### src/rtl/boot_image_loader.sv
// boot_image_loader: streams a program image from a valid/ready byte
// interface into byte-addressed RAM, emits each assembled big-endian
// instruction word for tracing, and keeps the CPU in reset until the
// whole image has been written.
module boot_image_loader #(
  parameter int ADDR_W      = 8,
  parameter int MEM_BYTES   = 256,
  parameter int HOLD_CYCLES = 4
) (
  input  logic              clk,
  input  logic              clr,
  input  logic              start,
  input  logic [7:0]        byte_in,
  input  logic              byte_valid,
  input  logic              byte_last,
  output logic              byte_ready,
  output logic              ram_we,
  output logic [ADDR_W-1:0] ram_addr,
  output logic [7:0]        ram_wdata,
  output logic              word_valid,
  output logic [31:0]       word_out,
  output logic [ADDR_W:0]   byte_count,
  output logic              cpu_rst_n,
  output logic              done,
  output logic              err
);

  localparam logic [2:0] S_IDLE    = 3'd0;
  localparam logic [2:0] S_LOAD    = 3'd1;
  localparam logic [2:0] S_RELEASE = 3'd2;
  localparam logic [2:0] S_RUN     = 3'd3;
  localparam logic [2:0] S_ERROR   = 3'd4;

  // Wide enough to count 0..HOLD_CYCLES with headroom.
  localparam int HOLD_W = $clog2(HOLD_CYCLES + 1) + 1;

  localparam logic [HOLD_W-1:0] HOLD_END  = HOLD_W'(HOLD_CYCLES);
  localparam logic [HOLD_W-1:0] HOLD_ONE  = HOLD_W'(1);
  localparam logic [ADDR_W-1:0] LAST_ADDR = ADDR_W'(MEM_BYTES - 1);
  localparam logic [ADDR_W-1:0] ADDR_ONE  = ADDR_W'(1);
  localparam logic [ADDR_W:0]   CNT_ONE   = (ADDR_W + 1)'(1);

  // Builds the traced word from the bytes already seen in this word
  // (prev, oldest in the high byte) and the byte just accepted at word
  // position pos; positions not yet filled are padded with 0x00.
  function automatic logic [31:0] align_word(input logic [23:0] prev,
                                             input logic [7:0]  b,
                                             input logic [1:0]  pos);
    logic [31:0] w;
    case (pos)
      2'd0:    w = {b, 24'h000000};
      2'd1:    w = {prev[7:0], b, 16'h0000};
      2'd2:    w = {prev[15:0], b, 8'h00};
      default: w = {prev, b};
    endcase
    return w;
  endfunction

  logic [2:0]        state_q, state_d;
  logic [ADDR_W-1:0] addr_q, addr_d;
  logic [ADDR_W:0]   count_q, count_d;
  logic [HOLD_W-1:0] hold_q, hold_d;
  logic [23:0]       shift_q, shift_d;

  logic              byte_ready_q, byte_ready_d;
  logic              ram_we_q, ram_we_d;
  logic [ADDR_W-1:0] ram_addr_q, ram_addr_d;
  logic [7:0]        ram_wdata_q, ram_wdata_d;
  logic              word_valid_q, word_valid_d;
  logic [31:0]       word_out_q, word_out_d;
  logic              cpu_rst_n_q, cpu_rst_n_d;
  logic              done_q, done_d;
  logic              err_q, err_d;

  logic              xfer;

  // byte_ready_q mirrors the LOAD state, so it alone qualifies a transfer.
  assign xfer = byte_valid & byte_ready_q;

  // Next-state, write-path and word-assembly logic.
  always_comb begin
    state_d      = state_q;
    addr_d       = addr_q;
    count_d      = count_q;
    hold_d       = hold_q;
    shift_d      = shift_q;
    ram_we_d     = 1'b0;
    ram_addr_d   = ram_addr_q;
    ram_wdata_d  = ram_wdata_q;
    word_valid_d = 1'b0;
    word_out_d   = word_out_q;

    case (state_q)
      S_IDLE, S_RUN, S_ERROR: begin
        if (start) begin
          state_d = S_LOAD;
          addr_d  = '0;
          count_d = '0;
        end else begin
          state_d = state_q;
        end
      end

      S_LOAD: begin
        hold_d = '0;
        if (xfer) begin
          ram_we_d    = 1'b1;
          ram_addr_d  = addr_q;
          ram_wdata_d = byte_in;
          count_d     = count_q + CNT_ONE;
          shift_d     = {shift_q[15:0], byte_in};
          if ((addr_q[1:0] == 2'd3) || byte_last) begin
            word_valid_d = 1'b1;
            word_out_d   = align_word(shift_q, byte_in, addr_q[1:0]);
          end else begin
            word_valid_d = 1'b0;
          end
          // The address saturates at the top of RAM; a transfer there
          // always leaves LOAD, so it can never wrap back to 0.
          if (addr_q == LAST_ADDR) begin
            addr_d = addr_q;
          end else begin
            addr_d = addr_q + ADDR_ONE;
          end
          if (byte_last) begin
            state_d = S_RELEASE;
          end else if (addr_q == LAST_ADDR) begin
            state_d = S_ERROR;
          end else begin
            state_d = S_LOAD;
          end
        end else begin
          state_d = S_LOAD;
        end
      end

      // The first RELEASE cycle carries the final write; the CPU is then
      // held for HOLD_CYCLES further cycles before release.
      S_RELEASE: begin
        if (hold_q == HOLD_END) begin
          state_d = S_RUN;
          hold_d  = '0;
        end else begin
          hold_d  = hold_q + HOLD_ONE;
        end
      end

      default: begin
        state_d = S_IDLE;
      end
    endcase

    // Status outputs are registered decodes of the next state so they
    // line up exactly with the state register.
    byte_ready_d = (state_d == S_LOAD);
    cpu_rst_n_d  = (state_d == S_RUN);
    done_d       = (state_d == S_RUN);
    err_d        = (state_d == S_ERROR);
  end

  // Control state: FSM, load address, byte counter, hold timer, word shifter.
  always_ff @(posedge clk or negedge clr) begin
    if (!clr) begin
      state_q <= S_IDLE;
      addr_q  <= '0;
      count_q <= '0;
      hold_q  <= '0;
      shift_q <= '0;
    end else begin
      state_q <= state_d;
      addr_q  <= addr_d;
      count_q <= count_d;
      hold_q  <= hold_d;
      shift_q <= shift_d;
    end
  end

  // Registered outputs toward RAM, trace port and CPU.
  always_ff @(posedge clk or negedge clr) begin
    if (!clr) begin
      byte_ready_q <= 1'b0;
      ram_we_q     <= 1'b0;
      ram_addr_q   <= '0;
      ram_wdata_q  <= '0;
      word_valid_q <= 1'b0;
      word_out_q   <= '0;
      cpu_rst_n_q  <= 1'b0;
      done_q       <= 1'b0;
      err_q        <= 1'b0;
    end else begin
      byte_ready_q <= byte_ready_d;
      ram_we_q     <= ram_we_d;
      ram_addr_q   <= ram_addr_d;
      ram_wdata_q  <= ram_wdata_d;
      word_valid_q <= word_valid_d;
      word_out_q   <= word_out_d;
      cpu_rst_n_q  <= cpu_rst_n_d;
      done_q       <= done_d;
      err_q        <= err_d;
    end
  end

  assign byte_ready = byte_ready_q;
  assign ram_we     = ram_we_q;
  assign ram_addr   = ram_addr_q;
  assign ram_wdata  = ram_wdata_q;
  assign word_valid = word_valid_q;
  assign word_out   = word_out_q;
  assign byte_count = count_q;
  assign cpu_rst_n  = cpu_rst_n_q;
  assign done       = done_q;
  assign err        = err_q;

endmodule

### config.mk
export PLATFORM = ihp-sg13g2
export DESIGN_NAME = boot_image_loader
export DESIGN_NICKNAME = d
export VERILOG_FILES = /design/src/rtl/boot_image_loader.sv
export SDC_FILE = /design/constraint.sdc
export NUM_CORES = 1
export LEC_CHECK = 0
export BUFFER_PORTS_ARGS = -buffer_cell sg13g2_buf_2
export CAP_MARGIN = 20
export CORE_MARGIN = 24
export CORE_UTILIZATION = 60
export CTS_CLUSTER_SIZE = 4
export DETAILED_ROUTE_END_ITERATION = 6
export GPL_ROUTABILITY_DRIVEN = 0
export HOLD_SLACK_MARGIN = 0.12
export PLACE_DENSITY_LB_ADDON = 0.3
export SYNTH_ARGS = -nofsm -noshare
export SYNTH_HDL_FRONTEND = slang
export SYNTH_SLANG_ARGS = --single-unit
export TNS_END_PERCENT = 5
### constraint.sdc
create_clock -name clk -period 1.6 [get_ports clk]
set_input_delay 0.24 -clock clk [delete_from_list [all_inputs] [get_ports clk]]
set_output_delay 0.24 -clock clk [all_outputs]
set_load 0.02 [all_outputs]
### ihp-sg13g2_excerpts/config.mk
# From ihp-sg13g2/config.mk (excerpt)
# A value set with ?= is a default, which the design's own settings replace.
export DONT_USE_CELLS += \
sg13g2_lgcp_1 \
sg13g2_sighold \
sg13g2_slgcp_1 \
sg13g2_dfrbp_2
export CORE_MARGIN ?= 17.5
export PLACE_DENSITY ?= 0.65
export MIN_ROUTING_LAYER    ?= Metal2
export MAX_ROUTING_LAYER    ?= Metal5
### ihp-sg13g2_excerpts/tech.lef
# From ihp-sg13g2/lef/sg13g2_tech.lef (excerpt)
LAYER Metal2
  TYPE ROUTING ;
  DIRECTION VERTICAL ;
  PITCH 0.48 ;
  WIDTH 0.20 ;
END Metal2
LAYER Metal3
  TYPE ROUTING ;
  DIRECTION HORIZONTAL ;
  PITCH 0.42 ;
  WIDTH 0.20 ;
END Metal3
LAYER Metal4
  TYPE ROUTING ;
  DIRECTION VERTICAL ;
  PITCH 0.48 ;
  WIDTH 0.20 ;
END Metal4
LAYER Metal5
  TYPE ROUTING ;
  DIRECTION HORIZONTAL ;
  PITCH 0.42 ;
  WIDTH 0.20 ;
END Metal5
# From ihp-sg13g2/lef/sg13g2_stdcell.lef (excerpt)
SITE CoreSite
  CLASS CORE ;
  SIZE 0.48 BY 3.78 ;
END CoreSite
### ihp-sg13g2_excerpts/setRC.tcl
# From ihp-sg13g2/setRC.tcl (excerpt)
# Resistance in kohm and capacitance in pF, per um of wire. Final timing uses extracted values instead.
set_layer_rc -layer Metal2 -resistance 2.53519E-03 -capacitance 1.69121E-04
set_layer_rc -layer Metal3 -resistance 1.54329E-03 -capacitance 1.82832E-04
set_layer_rc -layer Metal4 -resistance 6.31424E-04 -capacitance 1.66454E-04
set_layer_rc -layer Metal5 -resistance 6.84051E-04 -capacitance 8.57431E-05
set_wire_rc -signal -resistance 2.07259E-03 -capacitance 1.73072E-04
set_wire_rc -clock -resistance 2.48603E-03 -capacitance 1.44812E-04
### ihp-sg13g2_excerpts/cells.lib
/* An excerpt, not the whole library; the values are those that the flow read. It holds, for a
   selection of cell families, the type with the most instances after synthesis of the first run.
   Some cells of the worst setup path after synthesis of the first run are included. Delay tables
   are given for some arcs of that path, cut to the rows and columns near its slews and loads. Of an
   arc's conditions, only those that set its delay on the path are kept. Everything else is left
   out. */
/* ihp-sg13g2/lib/sg13g2_stdcell_typ_1p20V_25C.lib */
library (sg13g2_stdcell_typ_1p20V_25C) {
  delay_model : table_lookup;
  capacitive_load_unit (1,pf);
  leakage_power_unit : "1pW";
  time_unit : "1ns";
  voltage_unit : "1V";
  input_threshold_pct_fall : 50;
  input_threshold_pct_rise : 50;
  nom_temperature : 25;
  nom_voltage : 1.2;
  output_threshold_pct_fall : 50;
  output_threshold_pct_rise : 50;
  slew_lower_threshold_pct_fall : 20;
  slew_lower_threshold_pct_rise : 20;
  slew_upper_threshold_pct_fall : 80;
  slew_upper_threshold_pct_rise : 80;
  operating_conditions (sg13g2_stdcell_typ_1p20V_25C) {
    process : 1;
    temperature : 25;
    voltage : 1.2;
  }
  lu_table_template (TIMING_DELAY_7x7ds1) {
    variable_1 : input_net_transition;
    variable_2 : total_output_net_capacitance;
  }
  cell (sg13g2_buf_2) {
    area : 9.072;
    pin (X) {
      direction : "output";
      function : "A";
      timing () {
        related_pin : "A";
        timing_sense : positive_unate;
        timing_type : combinational;
        cell_rise (TIMING_DELAY_7x7ds1) {
          index_1 ("0.0186, 0.0966");
          index_2 ("0.001, 0.0468");
          values ( \
            "0.0560683, 0.126202", \
            "0.0935084, 0.164723" \
          );
        }
      }
    }
    pin (A) {
      direction : "input";
      capacitance : 0.00261926;
    }
  }
  cell (sg13g2_buf_4) {
    area : 14.5152;
    pin (X) {
      direction : "output";
      function : "A";
      timing () {
        related_pin : "A";
        timing_sense : positive_unate;
        timing_type : combinational;
        cell_fall (TIMING_DELAY_7x7ds1) {
          index_1 ("0.0186, 0.0966");
          index_2 ("0.001, 0.0936");
          values ( \
            "0.0624446, 0.126646", \
            "0.0998451, 0.165055" \
          );
        }
      }
    }
    pin (A) {
      direction : "input";
      capacitance : 0.00370215;
    }
  }
  cell (sg13g2_dfrbpq_1) {
    area : 48.9888;
    cell_leakage_power : 510.516;
    pin (Q) {
      direction : "output";
      function : "IQ";
      timing () {
        related_pin : "CLK";
        timing_sense : non_unate;
        timing_type : rising_edge;
        cell_fall (TIMING_DELAY_7x7ds1) {
          index_1 ("0.0186, 0.0966");
          index_2 ("0.0234, 0.039, 0.0648");
          values ( \
            "0.209118, 0.243731, 0.300859", \
            "0.246853, 0.281603, 0.338701" \
          );
        }
      }
    }
    pin (CLK) {
      direction : "input";
      capacitance : 0.00276968;
    }
    pin (D) {
      direction : "input";
      capacitance : 0.00141962;
    }
    pin (RESET_B) {
      direction : "input";
      capacitance : 0.00508666;
    }
    ff (IQ,IQN) {
      clear : "RESET_B'";
      clocked_on : "CLK";
      next_state : "D";
    }
  }
  cell (sg13g2_inv_4) {
    area : 10.8864;
    pin (Y) {
      direction : "output";
      function : "!(A)";
      timing () {
        related_pin : "A";
        timing_sense : negative_unate;
        timing_type : combinational;
        cell_rise (TIMING_DELAY_7x7ds1) {
          index_1 ("0.0186, 0.0966, 0.174");
          index_2 ("0.001, 0.0936");
          values ( \
            "0.01671, 0.0844096", \
            "0.031066, 0.126824", \
            "0.0379709, 0.16034" \
          );
        }
      }
    }
    pin (A) {
      direction : "input";
      capacitance : 0.0112211;
    }
  }
  cell (sg13g2_mux2_1) {
    area : 18.144;
    cell_leakage_power : 246.339;
    pin (X) {
      direction : "output";
      function : "(!S*A0)+(S*A1)";
      timing () {
        related_pin : "S";
        timing_sense : negative_unate;
        timing_type : combinational;
        when : "(A0 * !A1)";
        cell_fall (TIMING_DELAY_7x7ds1) {
          index_1 ("0.0186, 0.0966, 0.174");
          index_2 ("0.001, 0.0234");
          values ( \
            "0.138607, 0.204684", \
            "0.171992, 0.237997", \
            "0.193266, 0.259153" \
          );
        }
      }
    }
    pin (A0) {
      direction : "input";
      capacitance : 0.00278055;
    }
    pin (A1) {
      direction : "input";
      capacitance : 0.00288461;
    }
    pin (S) {
      direction : "input";
      capacitance : 0.00505031;
    }
  }
  cell (sg13g2_nand2_1) {
    area : 7.2576;
    cell_leakage_power : 81.2456;
    pin (Y) {
      direction : "output";
      function : "!(A*B)";
    }
    pin (A) {
      direction : "input";
      capacitance : 0.00288593;
    }
    pin (B) {
      direction : "input";
      capacitance : 0.00297812;
    }
  }
  cell (sg13g2_nand3_1) {
    area : 9.072;
    pin (Y) {
      direction : "output";
      function : "!(A*B*C)";
      timing () {
        related_pin : "B";
        timing_sense : negative_unate;
        timing_type : combinational;
        cell_fall (TIMING_DELAY_7x7ds1) {
          index_1 ("0.0186, 0.0966");
          index_2 ("0.001, 0.0234, 0.039");
          values ( \
            "0.0533148, 0.188643, 0.281644", \
            "0.0793009, 0.223065, 0.316535" \
          );
        }
      }
    }
    pin (A) {
      direction : "input";
      capacitance : 0.00287977;
    }
    pin (B) {
      direction : "input";
      capacitance : 0.00300949;
    }
    pin (C) {
      direction : "input";
      capacitance : 0.00297917;
    }
  }
  cell (sg13g2_nor2b_2) {
    area : 12.7008;
    pin (Y) {
      direction : "output";
      function : "!(A+!B_N)";
      timing () {
        related_pin : "A";
        timing_sense : negative_unate;
        timing_type : combinational;
        cell_rise (TIMING_DELAY_7x7ds1) {
          index_1 ("0.0186, 0.0966");
          index_2 ("0.001, 0.0468, 0.078");
          values ( \
            "0.0307219, 0.166918, 0.257092", \
            "0.0513053, 0.202243, 0.292557" \
          );
        }
      }
    }
    pin (A) {
      direction : "input";
      capacitance : 0.00567165;
    }
    pin (B_N) {
      direction : "input";
      capacitance : 0.00268047;
    }
  }
  cell (sg13g2_o21ai_1) {
    area : 9.072;
    cell_leakage_power : 126.64;
    pin (Y) {
      direction : "output";
      function : "!((A1+A2)*B1)";
    }
    pin (A1) {
      direction : "input";
      capacitance : 0.00337155;
    }
    pin (A2) {
      direction : "input";
      capacitance : 0.0033406;
    }
    pin (B1) {
      direction : "input";
      capacitance : 0.00320963;
    }
  }
}
Word-level counts from Yosys, hierarchy flattened
Cells that the tools add are included.
{ "word_totals": {"in_bits": 13, "out_inout_bits": 63, "elab_cells": 63, "reg_bits": 101} }
{ "op_classes": {"reduce_logical": 10, "addsub": 3, "n_bitwise": 1, "n_mux": 21, "n_eq_ne": 15} }
{ "ops": {"columns": ["cell", "n"], "rows": [
  ["$pmux 32 s3", 1],
  ["$mux 8", 3],
  ["$mux 9", 2],
  ["$pmux 9 s2", 1],
  ["$pmux 8 s2", 1],
  ["$mux 3", 5],
  ["$add 9x1->9 const B", 1],
  ["$eq 3x2->1 const B", 3],
  ["$pmux 3 s3", 1],
  ["$add 8x1->8 const B", 1],
  ["$eq 8x8->1 const B", 1],
  ["$pmux 4 s2", 1],
  ["$eq 3x1->1 const B", 2],
  ["$eq 3x3->1 const B", 2],
  ["$ne 2x2->1 const B", 3],
  ["$reduce_and 3->1", 2],
  ["$mux 1", 5],
  ["$add 4x1->4 const B", 1],
  ["$eq 2x2->1 const B", 2],
  ["$eq 4x3->1 const B", 1],
  ["$mux 4", 1],
  ["$reduce_and 4->1", 1],
  ["$reduce_bool 2->1", 2],
  ["$logic_not 3->1", 1],
  ["other kinds (6)", 6]
]} }

Longest topological paths before layout
Gate-level depths: netlist of the first run.
{ "logic_depth": {"ltp_word": 6, "ltp_mapped": 8, "mapped_depth_nobuf": 6} }

Worst setup path after synthesis of the first run
No wires, ideal clock.
{ "synth_path": {"path_kind": "register -> register", "start": "reg, netlist name err", "end": "reg shift_q[3]", "n_path_buf": 3, "stages_incl_launch_ff": 8, "setup_time_ps": 122, "path_slack_ps": 524, "period_less_slack_ps": 1076, "arrival_time_ps": 954, "required_ps": 1478, "cell_sequence": "dfrbpq_1 > buf_16 > nor2b_2 > nand3_1 > buf_4 > inv_4 > buf_2 > mux2_1"} }
{ "synth_lines": {"columns": ["element", "line_no", "text"], "rows": [
  ["to (signal assigned)", "174", "shift_q <= shift_d;"],
  ["to (decl)", "63", "logic [23:0] shift_q, shift_d;"]
]} }

Worst setup path in the final report of the first run
{ "layout_path": {"start": "reg state_q[0]", "end": "reg ram_addr_q[7] (netlist: ram_addr[7])"} }
{ "layout_via": {"elab_chain_len": 2} }
{ "layout_rtl": {"columns": ["element", "line_no", "text"], "rows": [
  ["from (decl)", "59", "logic [2:0] state_q, state_d;"],
  ["from (signal assigned)", "170", "state_q <= state_d;"],
  ["$eq 3x1->1", "93", "case (state_q)"],
  ["$reduce_and 2->1 (no source line)", null, null],
  ["to (signal assigned)", "193", "ram_addr_q <= ram_addr_d;"],
  ["to (decl)", "67", "logic [ADDR_W-1:0] ram_addr_q, ram_addr_d;"]
]} }
Every way passes these cells.
A chain may end at the register's enable or synchronous reset.

The excerpt's cells in the synthesized netlist of the first run
{ "synth_cell_usage": {"columns": ["lib_cell", "n", "total_area_um2"], "rows": [
  ["dfrbpq_1", 92, 4507.0],
  ["mux2_1", 52, 943.5],
  ["o21ai_1", 49, 444.5],
  ["nand2_1", 42, 304.8],
  ["buf_2", 11, 99.8],
  ["nand3_1", 9, 81.6],
  ["buf_4", 5, 72.6],
  ["nor2b_2", 1, 12.7],
  ["inv_4", 1, 10.9],
  ["types not in the excerpt (27)", 176, 1733.5],
  ["all cells", 438, 8211.0]
]} }

Slew, load and delay along the worst setup path after synthesis of the first run
No wires, ideal clock.
{ "synth_launch": {"path_kind": "register -> register", "launch_clock_arrival_ns": 0.0000} }
{ "synth_path_arcs": {"columns": ["lib_cell", "arc", "edges", "input_transition_ns", "output_load_pF", "cell_delay_ns", "t_out_ns"], "rows": [
  ["dfrbpq_1", "CLK -> Q", "rise -> fall", 0.0000, 0.0368, 0.2297, 0.2297],
  ["buf_16", "A -> X", "fall -> fall", 0.1184, 0.0307, 0.1125, 0.3423],
  ["nor2b_2", "A -> Y", "fall -> rise", 0.0254, 0.0187, 0.0858, 0.4280],
  ["nand3_1", "B -> Y", "rise -> fall", 0.0956, 0.0036, 0.0953, 0.5233],
  ["buf_4", "A -> X", "fall -> fall", 0.0726, 0.0259, 0.1058, 0.6291],
  ["inv_4", "A -> Y", "fall -> rise", 0.0361, 0.0122, 0.0289, 0.6580],
  ["buf_2", "A -> X", "rise -> rise", 0.0232, 0.0430, 0.1227, 0.7807],
  ["mux2_1", "S -> X", "rise -> fall", 0.0968, 0.0014, 0.1733, 0.9540]
]} }
{ "synth_path_end": {"arrival_time_ns": 0.9540, "required_ns": 1.4781, "path_slack_ns": 0.5241} }

==> flow_summary.json, run 1 <==
{
  "drtIter0Drc": 257,
  "worst_setup_path_start_kind": "flop",
  "die_width_um": 165,
  "nWellTaps": 0,
  "avgSynthCellArea_um2": 18.7,
  "drv_slew": 0,
  "synth_cell_type_count": 36,
  "synth_area_leader_cell": "dfrbpq_1",
  "crit_path_end_kind": "flop",
  "clk_path_buf_depth": 2,
  "synthTopCellsByArea": "dfrbpq_1 55%, mux2_1 11%, o21ai_1 5.4%",
  "finalCritPeriodShare_pct": 84.8,
  "ir_worst_vdd_mv": 11.5,
  "top_usage_layer": "Metal2",
  "drcViolationCount": 0,
  "synthesis.area_um2": 8210,
  "synth_cells": 438,
  "synth_nets": 451,
  "slew_headroom_pct": 82.0,
  "routed-via-count": 3576,
  "clk_latency_ps": 340,
  "yosysMostFrequentCell": "dfrbpq_1",
  "io_buffers": 75,
  "cp_cell_sequence": "nor2b_2 -> nand3_1 -> buf_2 -> buf_1 -> buf_1 -> nand2_1 -> o21ai_1",
  "required_ps": 1820,
  "cts_tree": "built",
  "reg2reg_slack_ps": 240,
  "worst-path-buf-inv": 3,
  "ys_seq_area_share_pct": 54.9,
  "row_count": 30,
  "path_max_fanout": 8,
  "avgRoutedWirePerCell_um": 27.2,
  "firstDrtPassIters": 4,
  "grt_max_degree": 17,
  "cts.sinks": 92,
  "overflow": 0,
  "violations": "fanout limit",
  "yosys_warnings": 1,
  "grtUsageTotal_pct": 7.88,
  "htreeDepth": 4,
  "setup-tns-final_ps": 0,
  "placed_cells": 529,
  "gr-usage-metal2_pct": 20.7,
  "synth_seq_cells": 92,
  "antenna_left": 0,
  "ys.flop_type": "dfrbpq_1",
  "whs_ps": 166,
  "path_clk_slew_ps": 30,
  "start_util_pct": 62.1,
  "pwr-share-clk_pct": 15.4,
  "seqPwrFrac_pct": 54.2,
  "nNetsFinal": 571,
  "p_leak_nw": 301,
  "synthTopCellsByCount": "92 x dfrbpq_1, 52 x mux2_1, 49 x o21ai_1",
  "drive_above_1_share_pct": 18.8,
  "powerDensity_nw_per_um2": 906,
  "p_sw_mw": 2.38,
  "tightest_slew_ps": 452,
  "path_delay_family": "simple AND/OR/NAND/NOR gates",
  "io_pins": 76,
  "instances_no_fill": 560,
  "rsz0062_at_grt": "no",
  "intPower_mw": 6.17,
  "n_antenna_cell": 0,
  "routed_wl_mm": 15.2,
  "setup_viol": 0,
  "grt_antenna_before_repair": 0,
  "cpPeakStageDelay_ps": 270,
  "metal4_usage_pct": 0,
  "hold_class": "input pin to flop",
  "cts_root_buf": "buf_4",
  "cts_buffers": 17,
  "fp.dieArea_um2": 27200,
  "maxCapViolations": 0,
  "netSwitchingFraction_pct": 27.8,
  "hold_viol_final": 0,
  "grt_pass1_vias": 3620,
  "areaGrowthSynthToFinish_pct": 14.8,
  "dp.final_hpwl_mm": 11.7,
  "grtUsagemetal3_pct": 11.9,
  "crit_top_cell": "buf_1",
  "grt_pass1_wl_mm": 24.2,
  "skew_ps": 4.28,
  "die_h_um": 165,
  "crit_arrival_ps": 1580,
  "place_area_um2": 8850,
  "max_freq_ghz": 0.737,
  "design_area_um2": 9430,
  "vias_per_cell": 6.39,
  "core_area_um2": 13200,
  "p_comb_share_pct": 30.4,
  "crit_type": "flop to flop",
  "synth_top_area_share_pct": 54.9,
  "outcome": "finished, violations left",
  "period_needed_ps": 1360,
  "cp_slowest_cell": "nand3_1",
  "drv_fanout": 1
}
-- repair_timing --
item / CTS / global route
hold buffers: 8 / 2
resized for setup: 0 / 0
setup buffers: 0 / 0
hold endpoints to repair: 15 / 4
-- area by class of cell --
class | count | area (um2)
Timing Repair Buffer | 143 | 1270
Inverter | 21 | 120
Sequential cell | 92 | 4510
Multi-Input combinational cell | 283 | 3120
Fill cell | 589 | 3800
Clock inverter | 4 | 21.8
Clock buffer | 17 | 392
-- state kept, by name (all words and copies together), names as in the netlist --
signal,count
word_valid,1
addr_q,8
ram_we,1
done,1
err,1
byte_ready,1
word_out,32
byte_count,9
ram_addr,8
hold_q,4
shift_q,24
state_q,2
-- metal layers --
layer / wire length [um] / up-vias
Metal1: - / 1849
Metal2: 8160 / 1642
Metal3: 6660 / 83
Metal4: 383 / 2
Metal5: 7 / -
-- cells in the final DEF, fill, tap and decap left out, types with 3 or more instances in the layout --
cell type      Yosys  layout
buf_8              2      16
and3_1             4       4
nand2b_1          10      10
buf_2             11      80
nor2b_1            5       5
nand4_1            7       7
a21o_1             5       5
or3_1              4       4
a21oi_1           29      29
nand2_1           42      42
mux2_1            52      52
buf_1             22      53
nor2_1            15      15
inv_1             20      24
or2_1              3       3
a22oi_1           27      27
o21ai_1           49      49
dlygate4sd3_1      0      10
and2_1             6       6
nand3_1            9       9
dfrbpq_1          92      92
-- cell families (layout without fill, tap and decap cells) --
family / Yosys count / count (layout) / share of synthesized area (%)
compound gates: 113 / 113 / 13.5
xor+xnor: 1 / 1 / 0.177
buf+inv: 63 / 185 / 7.18
flops: 92 / 92 / 54.9
mux: 52 / 52 / 11.5
simple gates: 117 / 117 / 12.8
-- tightest hold or removal path, delay by kind of cell --
| family | cells | cell delay [ps] |
|---|---|---|
| buffers and inverters | 2 | 130 |
| AOI/OAI and AO/OA | 1 | 50 |
| and+or+nand+nor | 1 | 50 |
-- path summary, 6_finish.rpt --
path	from	to	depth (start not counted)
setup reg to reg	state_q[0]	ram_addr[7]	7
hold reg to reg	word_out[22]	word_out[22]	2
max in group asynchronous	clr	word_out[25]	4
hold / removal	start	err	4
min in group asynchronous	clr	byte_count[6]	2
setup / recovery	state_q[0]	ram_addr[7]	7
-- power by group through the flow --
stage          Combinational, mW  Clock [mW]  Sequential, mW
2_1_floorplan               1.73           0            4.76
3_3_place_gp                2.52           0            4.63
3_5_place_dp                2.59           0            4.66
5_1_grt                     2.86        1.43            4.70
4_1_cts                     2.62        1.33            4.63
6_report                    2.60        1.32            4.63
-- through the flow --
| step | util, % | total power, mW | setup WS [ps] |
|---|---|---|---|
| after floorplan | - | 6.49 | 524 |
| after global placement | 66.9 | 7.15 | 356 |
| after detailed placement | 66.9 | 7.25 | 259 |
| after CTS | 71.0 | 8.59 | 243 |
| after global routing | 71.3 | 9.00 | 110 |
| final | 71.3 | 8.54 | 243 |
No activity file was read; power rests on OpenSTA's default activity.
==> run 2, diff against run 1 <==
--- a/config.mk
+++ b/config.mk
@@ -8,7 +8,7 @@
 export BUFFER_PORTS_ARGS = -buffer_cell sg13g2_buf_2
 export CAP_MARGIN = 20
 export CORE_MARGIN = 24
-export CORE_UTILIZATION = 60
+export CORE_UTILIZATION = 57
 export CTS_CLUSTER_SIZE = 4
 export DETAILED_ROUTE_END_ITERATION = 6
 export GPL_ROUTABILITY_DRIVEN = 0
==> constraint.sdc (replaced) <==
create_clock -name clk -period 1.4 [get_ports clk]
set_input_delay 0.21 -clock clk [delete_from_list [all_inputs] [get_ports clk]]
set_output_delay 0.21 -clock clk [all_outputs]
set_load 0.02 [all_outputs]
==> run 2 against run 1 <==
First-iteration DRC count decreased by 18%. Routed wire length shrank 1.1%. Critical path depth is the same. Global-route usage decreased by 0.50 points. Sequential power rose by 14%. Largest cell class unchanged. Design area up 0.62%. Combinational power increased by 15%. The run still ends with fanout limit unresolved.
==> flow_summary.json, run 2 (synthesized netlist as in run 1, its figures left out) <==
{
  "crit_type": "flop to flop",
  "crit_path_end_kind": "flop",
  "io_pins": 76,
  "die_h_um": 168,
  "max_freq_ghz": 0.787,
  "fp.dieArea_um2": 28200,
  "instances_no_fill": 566,
  "seqPwrFrac_pct": 53.9,
  "nWellTaps": 0,
  "io_buffers": 75,
  "cp-startpoint": "state_q[0]",
  "period_needed_ps": 1270,
  "layout_common_cells": "92 x dfrbpq_1, 80 x buf_2, 57 x buf_1, 52 x mux2_1, 49 x o21ai_1",
  "nNetsFinal": 577,
  "skew_ps": 4.05,
  "hold_class": "input pin to flop",
  "routed-via-count": 3595,
  "outcome": "finished, violations left",
  "dp.final_hpwl_mm": 11.5,
  "areaGrowthSynthToFinish_pct": 15.5,
  "required_ps": 1620,
  "drv_fanout": 1,
  "htreeDepth": 4,
  "maxCapViolations": 0,
  "placed_cells": 535,
  "pwr-share-clk_pct": 15.4,
  "violations": "fanout limit",
  "finish.utilization_pct": 67.5,
  "drtIter0Drc": 212,
  "largest_reg_flops": 32,
  "drv_slew": 0,
  "clk_latency_ps": 340,
  "routed_wl_mm": 15.0,
  "setup_viol": 0,
  "drcViolationCount": 0,
  "cts_root_buf": "buf_4",
  "grt_max_degree": 17,
  "cpPeakStageDelay_ps": 230,
  "powerDensity_nw_per_um2": 1030,
  "cts.sinks": 92,
  "reg2reg_from": "state_q[0]",
  "setup-tns-final_ps": 0,
  "cp_slowest_cell": "dfrbpq_1",
  "ir_worst_vdd_mv": 13.9,
  "slew_headroom_pct": 88.5,
  "avgRoutedWirePerCell_um": 26.6,
  "cts_buffers": 17,
  "tightest_slew_ps": 289,
  "rsz0062_at_grt": "no",
  "cp_cell_sequence": "nor2b_2 -> buf_1 -> nand4_1 -> buf_4 -> buf_4 -> buf_1 -> mux2_1",
  "p_leak_nw": 350,
  "core_area_um2": 14100,
  "antenna_left": 0,
  "overflow": 0,
  "worstHoldStart": "start",
  "cts_tree": "built",
  "grt_antenna_before_repair": 0,
  "reg2reg_slack_ps": 130,
  "netSwitchingFraction_pct": 27.8,
  "row_count": 31,
  "die_width_um": 168,
  "clk_path_buf_depth": 2,
  "worst_setup_path_start_kind": "flop",
  "hold_viol_final": 0,
  "vias_per_cell": 6.35,
  "path_delay_family": "buffers and inverters",
  "cts_resized": 0,
  "grt_pass1_wl_mm": 24.3,
  "crit_arrival_ps": 1490,
  "cts_setup_buffers": 0,
  "worst-path-buf-inv": 4,
  "p_comb_share_pct": 30.6,
  "hold_buffers": 10,
  "finalCritPeriodShare_pct": 90.8,
  "final_common_cell": "dfrbpq_1",
  "start_util_pct": 58.4,
  "intPower_mw": 7.08,
  "path_clk_slew_ps": 40,
  "drive_above_1_share_pct": 18.9,
  "n_antenna_cell": 0,
  "grtUsageTotal_pct": 7.37,
  "p_sw_mw": 2.72,
  "grt_pass1_vias": 3707,
  "firstDrtPassIters": 4,
  "path_max_fanout": 8
}
==> run 2: per-layer routing <==
| metal | GRT usage (%) | vias to the layer above | wire length [um] |
|---|---|---|---|
| Metal1 | - | 1857 | - |
| Metal2 | 18.7 | 1668 | 8060 |
| Metal3 | 11.6 | 64 | 6770 |
| Metal4 | 0 | 6 | 192 |
| Metal5 | 0 | - | 21 |
==> run 2: cell type report <==
type | count | area, um2
Sequential cell | 92 | 4510
Clock inverter | 4 | 21.8
Timing Repair Buffer | 149 | 1330
Fill cell | 659 | 4570
Clock buffer | 17 | 392
Multi-Input combinational cell | 283 | 3120
Inverter | 21 | 120
==> run 2: path summary, 6_finish.rpt <==
path | to | cells past startpoint
max reg2reg | word_out[24] | 7
min | err | 4
max in group asynchronous | hold_q[3] | 4
max | word_out[24] | 7
min reg2reg | word_out[17] | 2
min in group asynchronous | addr_q[2] | 2
==> run 2: stage by stage <==
stage	worst slack [ps]	area (um2)	hold slack, ps	power (mW)
global route	20.6	9490	141	10.3
floorplan	324	8210	281	7.42
CTS	135	9490	128	9.87
detailed placement	111	8910	278	8.32
finish	129	9490	130	9.80
global placement	188	8910	272	8.23
==> run 2: worst min-delay path: stages <==
cell	delay (ps)
buf_2	70
inv_1	60
nand3_1	50
o21ai_1	40
==> run 2: power groups by stage <==
stage               clock network, mW  registers (mW)  logic [mW]
floorplan                           0            5.44        1.97
global placement                    0            5.30        2.93
detailed placement                  0            5.32        2.99
CTS                              1.54            5.29        3.03
global route                     1.65            5.38        3.32
finish                           1.51            5.28        3.00
